**src/rtl/led_pkg.sv**
```systemverilog
// led_pkg: shared types and constants for the LED key front end.
//   key_state_e   - per-key debounce FSM state
//   NUM_MODES_DEF - default number of LED modes
//   KEY_NEXT/PREV - bit positions of the NEXT and PREV keys in key_n
package led_pkg;
    localparam int NUM_MODES_DEF = 4;
    localparam int KEY_NEXT = 0;
    localparam int KEY_PREV = 1;
    typedef enum logic [2:0] {
        RELEASED,
        DEB_PRESS,
        HELD,
        LONG,
        DEB_RELEASE
    } key_state_e;
endpackage

```
**src/rtl/key_debounce.sv**
```systemverilog
// key_debounce: synchronise, debounce and classify one active-low key.
//   clk, rst_n   - clock, async active-low reset
//   key_n_i      - raw asynchronous key level, active-low
//   short_evt_o  - one-cycle pulse when a short press is released
//   long_evt_o   - one-cycle pulse when a held press becomes long
module key_debounce
    import led_pkg::*;
#(
    parameter int DEBOUNCE_CYCLES   = 20000,
    parameter int LONG_PRESS_CYCLES = 1000000
) (
    input  logic clk,
    input  logic rst_n,
    input  logic key_n_i,
    output logic short_evt_o,
    output logic long_evt_o
);
    localparam int DW = $clog2(DEBOUNCE_CYCLES + 1);
    localparam int HW = $clog2(LONG_PRESS_CYCLES + 1);

    key_state_e    state_q, state_d;
    logic [1:0]    sync_q;
    logic [DW-1:0] db_q, db_d;
    logic [HW-1:0] hold_q, hold_d;
    logic          from_long_q, from_long_d;
    logic          short_q, short_d, long_q, long_d;
    logic          lvl, db_done, hold_done;

    assign lvl = sync_q[1];
    // The sample that triggers entry into a debounce state is the first of
    // the DEBOUNCE_CYCLES stable samples, so the counter stops two short.
    assign db_done   = db_q >= DW'(DEBOUNCE_CYCLES - 2);
    assign hold_done = hold_q >= HW'(LONG_PRESS_CYCLES - 1);
    assign short_evt_o = short_q;
    assign long_evt_o  = long_q;

    always_ff @(posedge clk or negedge rst_n) begin
        if (!rst_n) begin
            sync_q      <= 2'b11;
            state_q     <= RELEASED;
            db_q        <= '0;
            hold_q      <= '0;
            from_long_q <= 1'b0;
            short_q     <= 1'b0;
            long_q      <= 1'b0;
        end else begin
            sync_q      <= {sync_q[0], key_n_i};
            state_q     <= state_d;
            db_q        <= db_d;
            hold_q      <= hold_d;
            from_long_q <= from_long_d;
            short_q     <= short_d;
            long_q      <= long_d;
        end
    end

    always_comb begin
        state_d = state_q;
        case (state_q)
            RELEASED:    state_d = lvl ? RELEASED : DEB_PRESS;
            DEB_PRESS:   state_d = lvl ? RELEASED : (db_done ? HELD : DEB_PRESS);
            HELD:        state_d = lvl ? DEB_RELEASE : (hold_done ? LONG : HELD);
            LONG:        state_d = lvl ? DEB_RELEASE : LONG;
            DEB_RELEASE: state_d = !lvl ? (from_long_q ? LONG : HELD)
                                        : (db_done ? RELEASED : DEB_RELEASE);
            default:     state_d = RELEASED;
        endcase
    end

    always_comb begin
        db_d        = (state_d != state_q) ? '0 : (db_done ? db_q : db_q + DW'(1));
        hold_d      = (state_d == HELD && state_q != HELD) ? '0
                    : (hold_done ? hold_q : hold_q + HW'(1));
        from_long_d = (state_q == LONG) ? 1'b1 : (state_q == HELD) ? 1'b0 : from_long_q;
        short_d     = state_q == DEB_RELEASE && state_d == RELEASED && !from_long_q;
        long_d      = state_q == HELD && state_d == LONG;
    end
endmodule

```
**src/rtl/led_key_ctrl.sv**
```systemverilog
// led_key_ctrl: turn NEXT/PREV key presses into LED mode index and enable.
//   clk, rst_n   - clock, async active-low reset
//   key_n        - raw keys, active-low; [0]=NEXT, [1]=PREV
//   mode         - current LED mode index
//   mode_changed - one-cycle pulse coincident with a new mode value
//   led_en       - LED pattern enable, toggled by a long NEXT press
//   key_evt      - one-cycle short-press pulse per key
module led_key_ctrl
    import led_pkg::*;
#(
    parameter int DEBOUNCE_CYCLES   = 20000,
    parameter int LONG_PRESS_CYCLES = 1000000,
    parameter int NUM_MODES         = NUM_MODES_DEF
) (
    input  logic                         clk,
    input  logic                         rst_n,
    input  logic [1:0]                   key_n,
    output logic [$clog2(NUM_MODES)-1:0] mode,
    output logic                         mode_changed,
    output logic                         led_en,
    output logic [1:0]                   key_evt
);
    localparam int MW = $clog2(NUM_MODES);

    logic [1:0]    short_evt, long_evt;
    logic [MW-1:0] mode_q, mode_d, mode_inc, mode_dec;
    logic          mc_q, mc_d, led_en_q, led_en_d;
    logic [1:0]    key_evt_q;

    for (genvar k = 0; k < 2; k++) begin : g_key
        key_debounce #(
            .DEBOUNCE_CYCLES  (DEBOUNCE_CYCLES),
            .LONG_PRESS_CYCLES(LONG_PRESS_CYCLES)
        ) u_key (
            .clk        (clk),
            .rst_n      (rst_n),
            .key_n_i    (key_n[k]),
            .short_evt_o(short_evt[k]),
            .long_evt_o (long_evt[k])
        );
    end

    // Opposing short steps cancel; a long PREV reset wins over any step.
    always_comb begin
        mode_inc = (mode_q == MW'(NUM_MODES - 1)) ? '0 : mode_q + MW'(1);
        mode_dec = (mode_q == '0) ? MW'(NUM_MODES - 1) : mode_q - MW'(1);
        mode_d   = long_evt[KEY_PREV] ? '0
                 : (short_evt == 2'b01 << KEY_NEXT) ? mode_inc
                 : (short_evt == 2'b01 << KEY_PREV) ? mode_dec : mode_q;
        mc_d     = mode_d != mode_q;
        led_en_d = led_en_q ^ long_evt[KEY_NEXT];
    end

    always_ff @(posedge clk or negedge rst_n) begin
        if (!rst_n) begin
            mode_q    <= '0;
            mc_q      <= 1'b0;
            led_en_q  <= 1'b1;
            key_evt_q <= 2'b00;
        end else begin
            mode_q    <= mode_d;
            mc_q      <= mc_d;
            led_en_q  <= led_en_d;
            key_evt_q <= short_evt;
        end
    end

    assign mode         = mode_q;
    assign mode_changed = mc_q;
    assign led_en       = led_en_q;
    assign key_evt      = key_evt_q;
endmodule

```
**config.mk**
```make
export PLATFORM = ihp-sg13g2
export DESIGN_NAME = led_key_ctrl
export DESIGN_NICKNAME = d
export VERILOG_FILES = /design/src/rtl/led_pkg.sv /design/src/rtl/key_debounce.sv /design/src/rtl/led_key_ctrl.sv
export SDC_FILE = /design/constraint.sdc
export NUM_CORES = 1
export LEC_CHECK = 0
export BUFFER_PORTS_ARGS = -buffer_cell sg13g2_buf_2
export CAP_MARGIN = 25
export CORE_MARGIN = 24
export CORE_UTILIZATION = 50
export DETAILED_ROUTE_END_ITERATION = 16
export MAX_ROUTING_LAYER = Metal4
export PLACE_DENSITY_LB_ADDON = 0.3
export REMOVE_ABC_BUFFERS = 1
export SLEW_MARGIN = 15
export SYNTH_ARGS = -nofsm -noshare
export SYNTH_HDL_FRONTEND = slang
export SYNTH_HIERARCHICAL = 1
export SYNTH_SLANG_ARGS = --single-unit
export TNS_END_PERCENT = 1
```
**constraint.sdc**
```tcl
create_clock -name clk -period 1.45 [get_ports clk]
set_input_delay 0.29 -clock clk [delete_from_list [all_inputs] [get_ports clk]]
set_output_delay 0.29 -clock clk [all_outputs]
set_load 0.01 [all_outputs]
```
==> Word-level counts from Yosys, hierarchy flattened <==
Index checks and enable logic that the tools add are counted.
{ "totals": {"regBits": 92, "inputBits": 4, "out_inout_bits": 6, "elab_cells": 107} }
{ "classes": {"add_sub_neg": 6, "n_lt_le_gt_ge": 4, "eq_ne": 24, "n_mux": 37, "bitwise_logic": 1, "reduce_logical": 17} }
{ "ops": {"columns": ["operator", "n"], "rows": [
  ["$mux W20", 4],
  ["$mux W15", 4],
  ["$add A20 B1 Y20 const B", 2],
  ["$ge A20 B20 Y1 const B", 2],
  ["$add A15 B1 Y15 const B", 2],
  ["$ge A15 B15 Y1 const B", 2],
  ["$mux W3", 10],
  ["$pmux W3 S5", 2],
  ["$eq A3 B2 Y1 const B", 8],
  ["$mux W2", 7],
  ["$logic_not A3 Y1", 4],
  ["$mux W1", 10],
  ["$logic_and A1 B1 Y1", 8],
  ["$ne A2 B2 Y1 const B", 4],
  ["$eq A3 B1 Y1 const B", 2],
  ["$eq A3 B3 Y1 const B", 2],
  ["$ne A3 B2 Y1 const B", 2],
  ["$ne A3 B3 Y1", 2],
  ["$eq A2 B2 Y1 const B", 2],
  ["$reduce_bool A2 Y1", 2],
  ["$add A2 B1 Y2 const B", 1],
  ["$eq A2 B1 Y1 const B", 1],
  ["$logic_not A1 Y1", 2],
  ["$logic_not A2 Y1", 1],
  ["3 further kinds", 3]
]} }

==> Logic depth before layout (Yosys ltp) <==
Gate-level depths: netlist (run 1).
{ "logic_depth": {"ltp_word": 7, "depth_mapped": 8, "depth_no_buf": 6} }

==> Hierarchy <==
Netlist (run 1), hierarchy kept.
{ "modules_own_cells": {"columns": ["mod", "n_inst", "cells_each", "area_each_um2", "seq_area_each_um2"], "rows": [
  ["key_debounce (g_key[0].u_key)", 1, 261, 4383.6, 2106.5],
  ["key_debounce (g_key[1].u_key)", 1, 234, 3986.2, 2106.5],
  ["led_key_ctrl", 1, 20, 435.4, 293.9]
]} }

==> Least setup slack after synthesis (run 1) <==
No wires, ideal clock.
{ "synth_path": {"path_kind": "register to register", "startpoint": "register g_key[1].u_key.hold_q[16]", "endpoint": "register g_key[1].u_key.db_q[4]", "setup_time_ns": 0.121, "t_arrival_ns": 1.150, "t_required_ns": 1.329, "setup_slack_ns": 0.179, "stages_incl_launch_ff": 8, "n_path_buf": 1, "synth_period_minus_slack_ns": 1.271, "path_cell_list": "dfrbpq_1 and4_1 o21ai_1 or2_1 o21ai_1 mux2_2 buf_8 nor2_1"} }
{ "synth_via": {"elab_chain_cells": 6, "elab_cells_between_ends": 7, "classes_between": "order compare (1); eq/ne (2); mux (4)"} }
{ "synth_lines": {"columns": ["element", "line_no", "rtl"], "rows": [
  ["start: declaration", "key_debounce.sv:24", "logic [HW-1:0] hold_q, hold_d;"],
  ["start signal: assignment", "key_debounce.sv:50", "hold_q <= hold_d;"],
  ["$ge A20 B20 Y1 (*)", "key_debounce.sv:33", "assign hold_done = hold_q >= HW'(LONG_PRESS_CYCLES - 1);"],
  ["$mux W1 (*)", "key_debounce.sv:62", "HELD: state_d = lvl ? DEB_RELEASE : (hold_done ? LONG : HELD);"],
  ["$mux W3 (*)", "key_debounce.sv:62", null],
  ["$pmux W3 S5 (*)", "key_debounce.sv:59", "case (state_q)"],
  ["via g_key[1].u_key.state_d[0]", "key_debounce.sv:21", "key_state_e state_q, state_d;"],
  ["$ne A3 B3 Y1 (*)", "key_debounce.sv:71", "db_d = (state_d != state_q) ? '0 : (db_done ? db_q : db_q + DW'(1));"],
  ["$ne A2 B2 Y1 (no line) or $mux W15 (tied branches)", null, null],
  ["end signal: assignment", "key_debounce.sv:41", "db_q <= '0;"],
  ["end signal: assignment", "key_debounce.sv:49", "db_q <= db_d;"],
  ["end: declaration", "key_debounce.sv:23", "logic [DW-1:0] db_q, db_d;"]
]} }
Mark *: on every way through the listed nets, which the timed path passes. The rest lies on a longest branch.
A chain may end at the register's enable or synchronous reset.

==> Worst setup path in the final report (run 1) <==
{ "layout_path": {"startpoint": "register g_key[1].u_key.db_q[3]", "endpoint": "register g_key[1].u_key.hold_q[3]"} }
{ "layout_via": {"elab_chain_cells": 7, "elab_cells_between_ends": 10, "classes_between": "order compare (1); eq/ne (2); mux (6); reduce/logical (1)"} }
{ "layout_lines": {"columns": ["element", "line_no", "rtl"], "rows": [
  ["$ge A15 B15 Y1 (*)", "key_debounce.sv:32", "assign db_done = db_q >= DW'(DEBOUNCE_CYCLES - 2);"],
  ["$mux W2 (*)", "key_debounce.sv:61", "DEB_PRESS: state_d = lvl ? RELEASED : (db_done ? HELD : DEB_PRESS);"],
  ["$mux W3 (*)", "key_debounce.sv:61", null],
  ["$pmux W3 S5 (*)", "key_debounce.sv:59", null],
  ["via g_key[1].u_key.state_d[0]", "key_debounce.sv:21", null],
  ["$eq A3 B2 Y1 (*)", "key_debounce.sv:72", "hold_d = (state_d == HELD && state_q != HELD) ? '0"],
  ["$logic_and A1 B1 Y1 (*)", "key_debounce.sv:72", null],
  ["$ne A2 B2 Y1 (no line) or $mux W20 (tied branches)", null, null]
]} }
Marked as above.

==> results.md, run 1 <==
* Outcome: finished, violations left
* Violated checks: fanout limit
* Final Skew at ~4.7 ps
* Cell area after synthesis at roughly 0.009 mm²
* Register area share after synthesis at 51.2%
* Mapped Cells at slightly above 500
* Share of cells above drive strength 1 at under 10%
* Max-cap violations at 0
* Final HPWL from detailed placement at just under 10000 µm
* Pre-CTS setup slack at between 1 and 1.5 ps
* IO buf count at 9
* Iter 0 DRT Violations at between 200 and 300
* Max Root-Sink Buffers at 2
* WP depth at 10
* R2r startpoint: g_key[1].u_key/db_q[3]
* Final min period at around 1400 ps
* Number of distinct library cells after synthesis at 33
* Core area at approximately 0.017 mm²
* P_leak at approximately 0.50 µW
* Slew Viols, Final at 0
* DIE AREA at 0.0327 mm²
* Hold crit path type: in -> reg
* Crit end category: register
* Die Wd at between 150 and 200 µm
* Fin crit share at 96.8%
* VDD IR-drop max at 3.91 mV
* Total number of vias at between 3000 and 4000
* Number of antenna violations at the first check in global routing at 0
* All-layer global routing usage at under 10%
* Tap Count at 0
* Cell-by-cell trace of the critical path: nand4_1 -> buf_2 -> a21o_1 -> a22oi_1 -> o21ai_1 -> buf_2 -> nor3_1 -> buf_2 -> buf_2 -> a21oi_1
* Area of the multi-input gates at about 0.004 mm²
* RSZ-0062 raised after global routing: yes
* Hold Fails Final Rpt at 0
* Crit start category: register
* Family with the most delay on the worst path: buffers and inverters
* Max-fanout violation count at 1
* Reg area at 0.00452 mm²
* Worst path bufs/invs at 4
* Crit path launch: g_key[1].u_key/db_q[3]
* Pin count of the biggest net entering global routing at 17
* Slew @ Worst Pin at approximately 280 ps
* Max H-tree Level at 4
* NumNets Final at between 500 and 600
* WS Path Type: reg -> reg
* Max frequency at just over 700 MHz
* CP peak stage delay at 220 ps
* First-pass GRT wire length at roughly 22000 µm
* Final WL at roughly 13000 µm
* PwrDens at approximately 530 mW/mm²
* Filler cells at between 900 and 1000
* R2r setup slk at ~46 ps
* Final-report setup violation count at 0
* Worst R2R Path Depth at 10
* Crit Reg-Reg Endpoint: g_key[1].u_key/hold_q[3]
* WL/cell at ~23 µm
* Die height at 181 µm
* Rel. slew slack at between 80% and 90%
* Syn Area/Cell at around 17 µm²
* CP max-delay cell: dfrbpq_1
* # diodes at 0
* Post-route DRC violation count at 0
* Final GP Congestion at around 0.6
* Hold buffer count at CTS at 0
* Post-DR vias/cell at around 6.7
* Global route overflow at 0
* Clock-pin slew on the worst setup and hold paths at 30 ps
* Clk sinks at between 90 and 100
* Row count at 34
* Count of state elements after synthesis at around 90
* Syn-to-layout area delta at 9.71%
* CTS tree: built
* Post-DRT Antenna Nets at 0
* Max FO, Critical Path at 8
* Worst-Skew Late Latency at 340 ps
* CP required at 1670 ps
* I/O pin cnt at 10
* 1st-pass router iterations at 4
* Final setup margin at between 40 and 50 ps
* CP Data Arrival Time at between 1500 and 2000 ps
* Num CTS Buffers at 17
* Setup tns final at 0 ps
* Initial Util at about half
* CP dominant cell by count: buf_2
* Yosys warns at 5
* Vias in the first global route at 3919
* End point of the critical path: g_key[1].u_key/hold_q[3]
* Root Buffer Master: buf_4
[synthesized netlist by cell type (all sizes together)]
library cell,number,area share [%]
buf,16,1.9
nand2b,7,0.72
xor2,16,2.6
a22oi,4,0.49
nor2,66,5.5
or4,1,0.16
or3,6,0.87
nand3b,3,0.43
mux2,4,0.84
nor2b,8,0.82
a21o,5,0.72
or2,7,0.72
a221oi,21,3.5
and3,15,2.2
and4,17,2.8
a21oi,37,3.9
nand2,21,1.7
nor4,11,1.4
inv,26,1.6
and2,11,1.1
xnor2,33,5.4
nand3,23,2.4
nand4,14,1.7
o21ai,32,3.3
nor3,19,2.0
dfrbpq,92,51
[final cells by class]
class                   count  share of cell area [%]
clock buffers              17                    4.06
clock inverters             4                   0.225
inverters                  26                    1.47
multi-input cells         381                    41.7
flip-flops and latches     92                    46.8
repair buffers             69                    5.82
[how the worst min path moves through the flow]
stage / start / cells past startpoint / slack (ps) / endpoint
floorplan: g_key[0].u_key/sync_q[0] / 0 / 180 / g_key[0].u_key/sync_q[1]
global placement: g_key[1].u_key/sync_q[0] / 0 / 180 / g_key[1].u_key/sync_q[1]
detailed placement: g_key[1].u_key/sync_q[0] / 0 / 190 / g_key[1].u_key/sync_q[1]
CTS: key_n[1] / 2 / 50 / g_key[1].u_key/sync_q[0]
global route: key_n[0] / 2 / 30 / g_key[0].u_key/sync_q[0]
finish: key_n[0] / 2 / 60 / g_key[0].u_key/sync_q[0]
[power breakdown]
part	total, µW	internal [µW]	switching (µW)
clock	1460	841	617
combinational	156	62.5	93.3
sequential	3490	3460	36.0
[what timing repair did]
item,CTS,global route
resized for setup,1,17
setup endpoints to repair,1,52
setup buffers,1,4
pin swaps,1,7
[layout by cell type, fill, tap and decap left out, types with 4 or more instances in the layout]
cell | netlist | final
a21o_1 | 5 | 5
a21oi_1 | 35 | 34
a221oi_1 | 21 | 21
a22oi_1 | 4 | 4
and2_1 | 11 | 11
and3_1 | 14 | 14
and4_1 | 17 | 17
buf_1 | 9 | 44
buf_2 | 3 | 22
buf_4 | 2 | 4
buf_8 | 2 | 16
dfrbpq_1 | 92 | 87
dfrbpq_2 | 0 | 5
inv_1 | 26 | 30
nand2_1 | 21 | 21
nand2b_1 | 7 | 7
nand3_1 | 23 | 23
nand4_1 | 14 | 14
nor2_1 | 65 | 65
nor2b_1 | 8 | 8
nor3_1 | 19 | 19
nor4_1 | 11 | 8
o21ai_1 | 32 | 32
or2_1 | 7 | 7
or3_1 | 6 | 6
xnor2_1 | 33 | 33
xor2_1 | 16 | 16
[metrics by stage]
step                      hold slack (ps)  area (µm²)  power, µW  util [%]  instances
after floorplan                       184        8640       3600         -        499
after global placement                184        9130       3670      53.6        563
after detailed placement              186        9130       3680      53.6        563
after CTS                            45.8        9560       5140      56.1        585
after global routing                 34.3        9660       5260      56.7        589
final                                59.1        9660       5110      56.7        589
[sequential cells by signal, summed over array words and instances (netlist names)]
signal and cells:
g_key.u_key/hold_q 40, g_key.u_key/state_q 6, g_key.u_key/long_evt_o 2, g_key.u_key/db_q 30, g_key.u_key/from_long_q 2, mode 2
led_en 1, key_evt 2, g_key.u_key/short_evt_o 2, g_key.u_key/sync_q 4, mode_changed 1
[metal layers]
layer   global-route usage [%]  up-vias  wire length [µm]
Metal5                       -        -                 0
Metal2                    14.6     1798              7270
Metal1                       -     2063                 -
Metal3                    8.30       97              5610
Metal4                       0        0               379
[logic make-up (layout without fill, tap and decap cells)]
| family | after synthesis | count (layout) | share of synthesized area [%] |
|---|---|---|---|
| and+or+nand+nor | 229 | 229 | 24.5 |
| xor gates and xnor gates | 49 | 49 | 8.08 |
| AOI/OAI and AO/OA | 99 | 99 | 11.9 |
| DFF | 92 | 92 | 51.2 |
| buffers and inverters | 42 | 116 | 3.52 |
| muxes | 4 | 4 | 0.845 |
Note: power is estimated with default switching activity, not from simulation.
==> run 2: changes to the inputs <==
--- a/config.mk
+++ b/config.mk
@@ -12,3 +12,2 @@
 export DETAILED_ROUTE_END_ITERATION = 16
-export MAX_ROUTING_LAYER = Metal4
 export PLACE_DENSITY_LB_ADDON = 0.3
==> constraint.sdc (replaced) <==
create_clock -name clk -period 1.45 [get_ports clk]
set_input_delay 0.2175 -clock clk [delete_from_list [all_inputs] [get_ports clk]]
set_output_delay 0.2175 -clock clk [all_outputs]
set_load 0.01 [all_outputs]
==> run 2 against run 1 <==
Sequential cell count stayed put. First-iteration DRC count fell by 19%. Combinational power up 3%. Core utilization up 0.36 points. The flow still finishes with violations (fanout limit). Highest routed layer unchanged.
==> results.md, run 2 (same netlist as run 1, synthesis figures left out) <==
* Tap Count at 0 (unchanged)
* Slew @ Worst Pin at 264 ps (-18.7 ps)
* IO buf count at 9 (unchanged)
* Num CTS Buffers at 17 (unchanged)
* Die height at 181 µm (unchanged)
* Post-DR vias/cell at 6.62 (-1.5%)
* Total number of vias at 3945 (-0.33%)
* Most frequent cells in the layout: dfrbpq_1, nor2_1, buf_1
* Outcome: finished, violations left
* All-layer global routing usage at 5.65% (-2.1 points)
* Hold Fails Final Rpt at 0 (unchanged)
* Switching portion of total power at 14.6% (about the same)
* Reg area at 0.00452 mm² (+0.16%)
* Max H-tree Level at 4 (unchanged)
* Crit start category: register
* Slew Viols, Final at 0 (unchanged)
* 1st-pass router iterations at 4 (unchanged)
* Crit Reg-Reg Endpoint: g_key[1].u_key/db_q[2]
* Max Root-Sink Buffers at 2 (unchanged)
* Final min period at 1370 ps (-34.8 ps)
* NumNets Final at 598 (+1.2%)
* Fin crit share at 94.4% (-2.4 points)
* # diodes at 0 (unchanged)
* P_leak at 0.499 µW (-1.0%)
* Final WL at 13200 µm (-0.40%)
* Violated checks: fanout limit
* Biggest regs: g_key.u_key/hold_q (40), g_key.u_key/db_q (30), g_key.u_key/state_q (6)
* Syn-to-layout area delta at 10.4%
* CP Data Arrival Time at 1580 ps (-40 ps)
* RSZ-0062 raised after global routing: yes
* Final Skew at 5.47 ps (+0.768 ps)
* Hold crit path type: in -> async
* First-pass GRT wire length at 22700 µm (+1.5%)
* Worst path bufs/invs at 2 (-2)
* CP peak stage delay at 210 ps (about the same)
* R2r startpoint: g_key[1].u_key/hold_q[18]
* Final GP Congestion at 0.488 (-19%)
* WL/cell at 22.2 µm (-1.6%)
* Clock-pin slew on the worst setup and hold paths at 40 ps (about the same)
* PwrDens at 526 mW/mm² (-0.55%)
* Max-cap violations at 0 (unchanged)
* Logic gate share of total power at 3.1% (about the same)
* Final HPWL from detailed placement at 9550 µm (-2.0%)
* Max frequency at 730 MHz (+2.5%)
* Share of cells above drive strength 1 at 9.56% (+0.056 points)
* Family with the most delay on the worst path: simple AND/OR/NAND/NOR gates
* R2r setup slk at 80 ps (+30 ps)
* WS Path Type: reg -> reg
* Post-DRT Antenna Nets at 0 (unchanged)
* Number of antenna violations at the first check in global routing at 0 (unchanged)
* Root Buffer Master: buf_4
* Max-fanout violation count at 1 (unchanged)
* Cell-by-cell trace of the critical path: and4_2 -> o21ai_1 -> or2_1 -> o21ai_1 -> buf_2 -> mux2_2 -> buf_4 -> nor2_1
* Worst R2R Path Depth at 8 (-2)
* Filler cells at 929 (+0.65%)
* Iter 0 DRT Violations at 210 (-19%)
* Clk sinks at 92 (unchanged)
* Max FO, Critical Path at 8 (unchanged)
* Final instance area at 0.00972 mm² (+0.64%)
* CP required at 1660 ps (about the same)
* CTS tree: built
* DP Area at 0.00916 mm² (+0.24%)
* Most common cell after layout, fill and taps aside: dfrbpq_1
* Vias in the first global route at 3974 (+1.4%)
* Crit end category: register
* Reg with most FFs: g_key.u_key/hold_q
* I/O pin cnt at 10 (unchanged)
* CP dominant cell by count: o21ai_1
* Area of the multi-input gates at 0.00402 mm² (about the same)
* Fin Hold WS at 137 ps (+77.9 ps)
* Initial Util at 51.7% (unchanged)
* Final-report setup violation count at 0 (unchanged)
* Core area at 0.0170 mm² (unchanged)
* CP max-delay cell: dfrbpq_2
* Cell internal pwr at 4360 µW (about the same)
* DIE AREA at 0.0327 mm² (unchanged)
* Max reg flops at 40 (unchanged)
* Pin count of the biggest net entering global routing at 17 (unchanged)
* Worst-Skew Late Latency at 330 ps (about the same)
* Clock power frac at 28.5% (about the same)
* NetSw at 747 µW (about the same)
* VDD IR-drop max at 5.53 mV (+41%)
* Rel. slew slack at 89.5% (+0.75 points)
* Post-route DRC violation count at 0 (unchanged)
* Die Wd at 181 µm (unchanged)
* Global route overflow at 0 (unchanged)
* Utilization after layout at 57.1% (+0.36 points)
* Sequential share of power at 68.4% (about the same)
* Row count at 34 (unchanged)
## run 2: worst max path at each step
stage	start	endpoint	slack, ps	depth (start not counted)
detailed placement	g_key[1].u_key/db_q[8]	g_key[1].u_key/db_q[4]	40	7
finish	g_key[1].u_key/hold_q[18]	g_key[1].u_key/db_q[2]	80	8
floorplan	g_key[1].u_key/db_q[1]	g_key[1].u_key/hold_q[14]	-220	6
CTS	g_key[1].u_key/db_q[8]	g_key[1].u_key/hold_q[9]	7	8
global route	g_key[1].u_key/hold_q[18]	g_key[1].u_key/db_q[2]	-20	8
global placement	g_key[1].u_key/db_q[8]	g_key[1].u_key/hold_q[13]	80	8
## run 2: timing repair
item	CTS	global route
setup buffers	0	7
setup endpoints to repair	0	43
hold buffers	2	0
gates resized for setup	0	20
endpoints found under the hold margin	2	0
## run 2: cell type report
class / count / area share, %
Clock buffer: 17 / 4.03
Clock inverter: 4 / 0.224
Inverter: 26 / 1.46
Multi-Input combinational cell: 381 / 41.4
Sequential cell: 92 / 46.5
Timing Repair Buffer: 76 / 6.38
## run 2: power by group through the flow
stage	Sequential [µW]	Combinational, µW	Clock [µW]
after floorplan	3520	76.7	0
after global routing	3500	181	1590
after CTS	3490	156	1500
after detailed placement	3530	152	0
final	3500	160	1460
after global placement	3530	148	0
## run 2: worst register-to-register path: stages, from the launching register on
cell and delay [ps]:
dfrbpq_2 210, and4_2 210, o21ai_1 80, or2_1 130
o21ai_1 130, buf_2 110, mux2_2 210, buf_4 110
nor2_1 60
## run 2: stage by stage
| stage | total power (µW) | worst slack [ps] | std cells | setup TNS, ps |
|---|---|---|---|---|
| floorplan | 3600 | -221 | 499 | -5200 |
| global placement | 3680 | 82.8 | 566 | 0 |
| detailed placement | 3680 | 41.6 | 566 | 0 |
| CTS | 5150 | 6.81 | 589 | 0 |
| global route | 5270 | -16.1 | 596 | -54.9 |
| finish | 5110 | 81.0 | 596 | 0 |
## run 2: per-layer routing
metal   vias to the layer above  wire length, µm  GRT usage (%)
Metal4                        0              364         0.0406
Metal3                       94             5770           8.65
Metal5                        -                0              0
Metal1                     2077                -              -
Metal2                     1774             7070           14.6
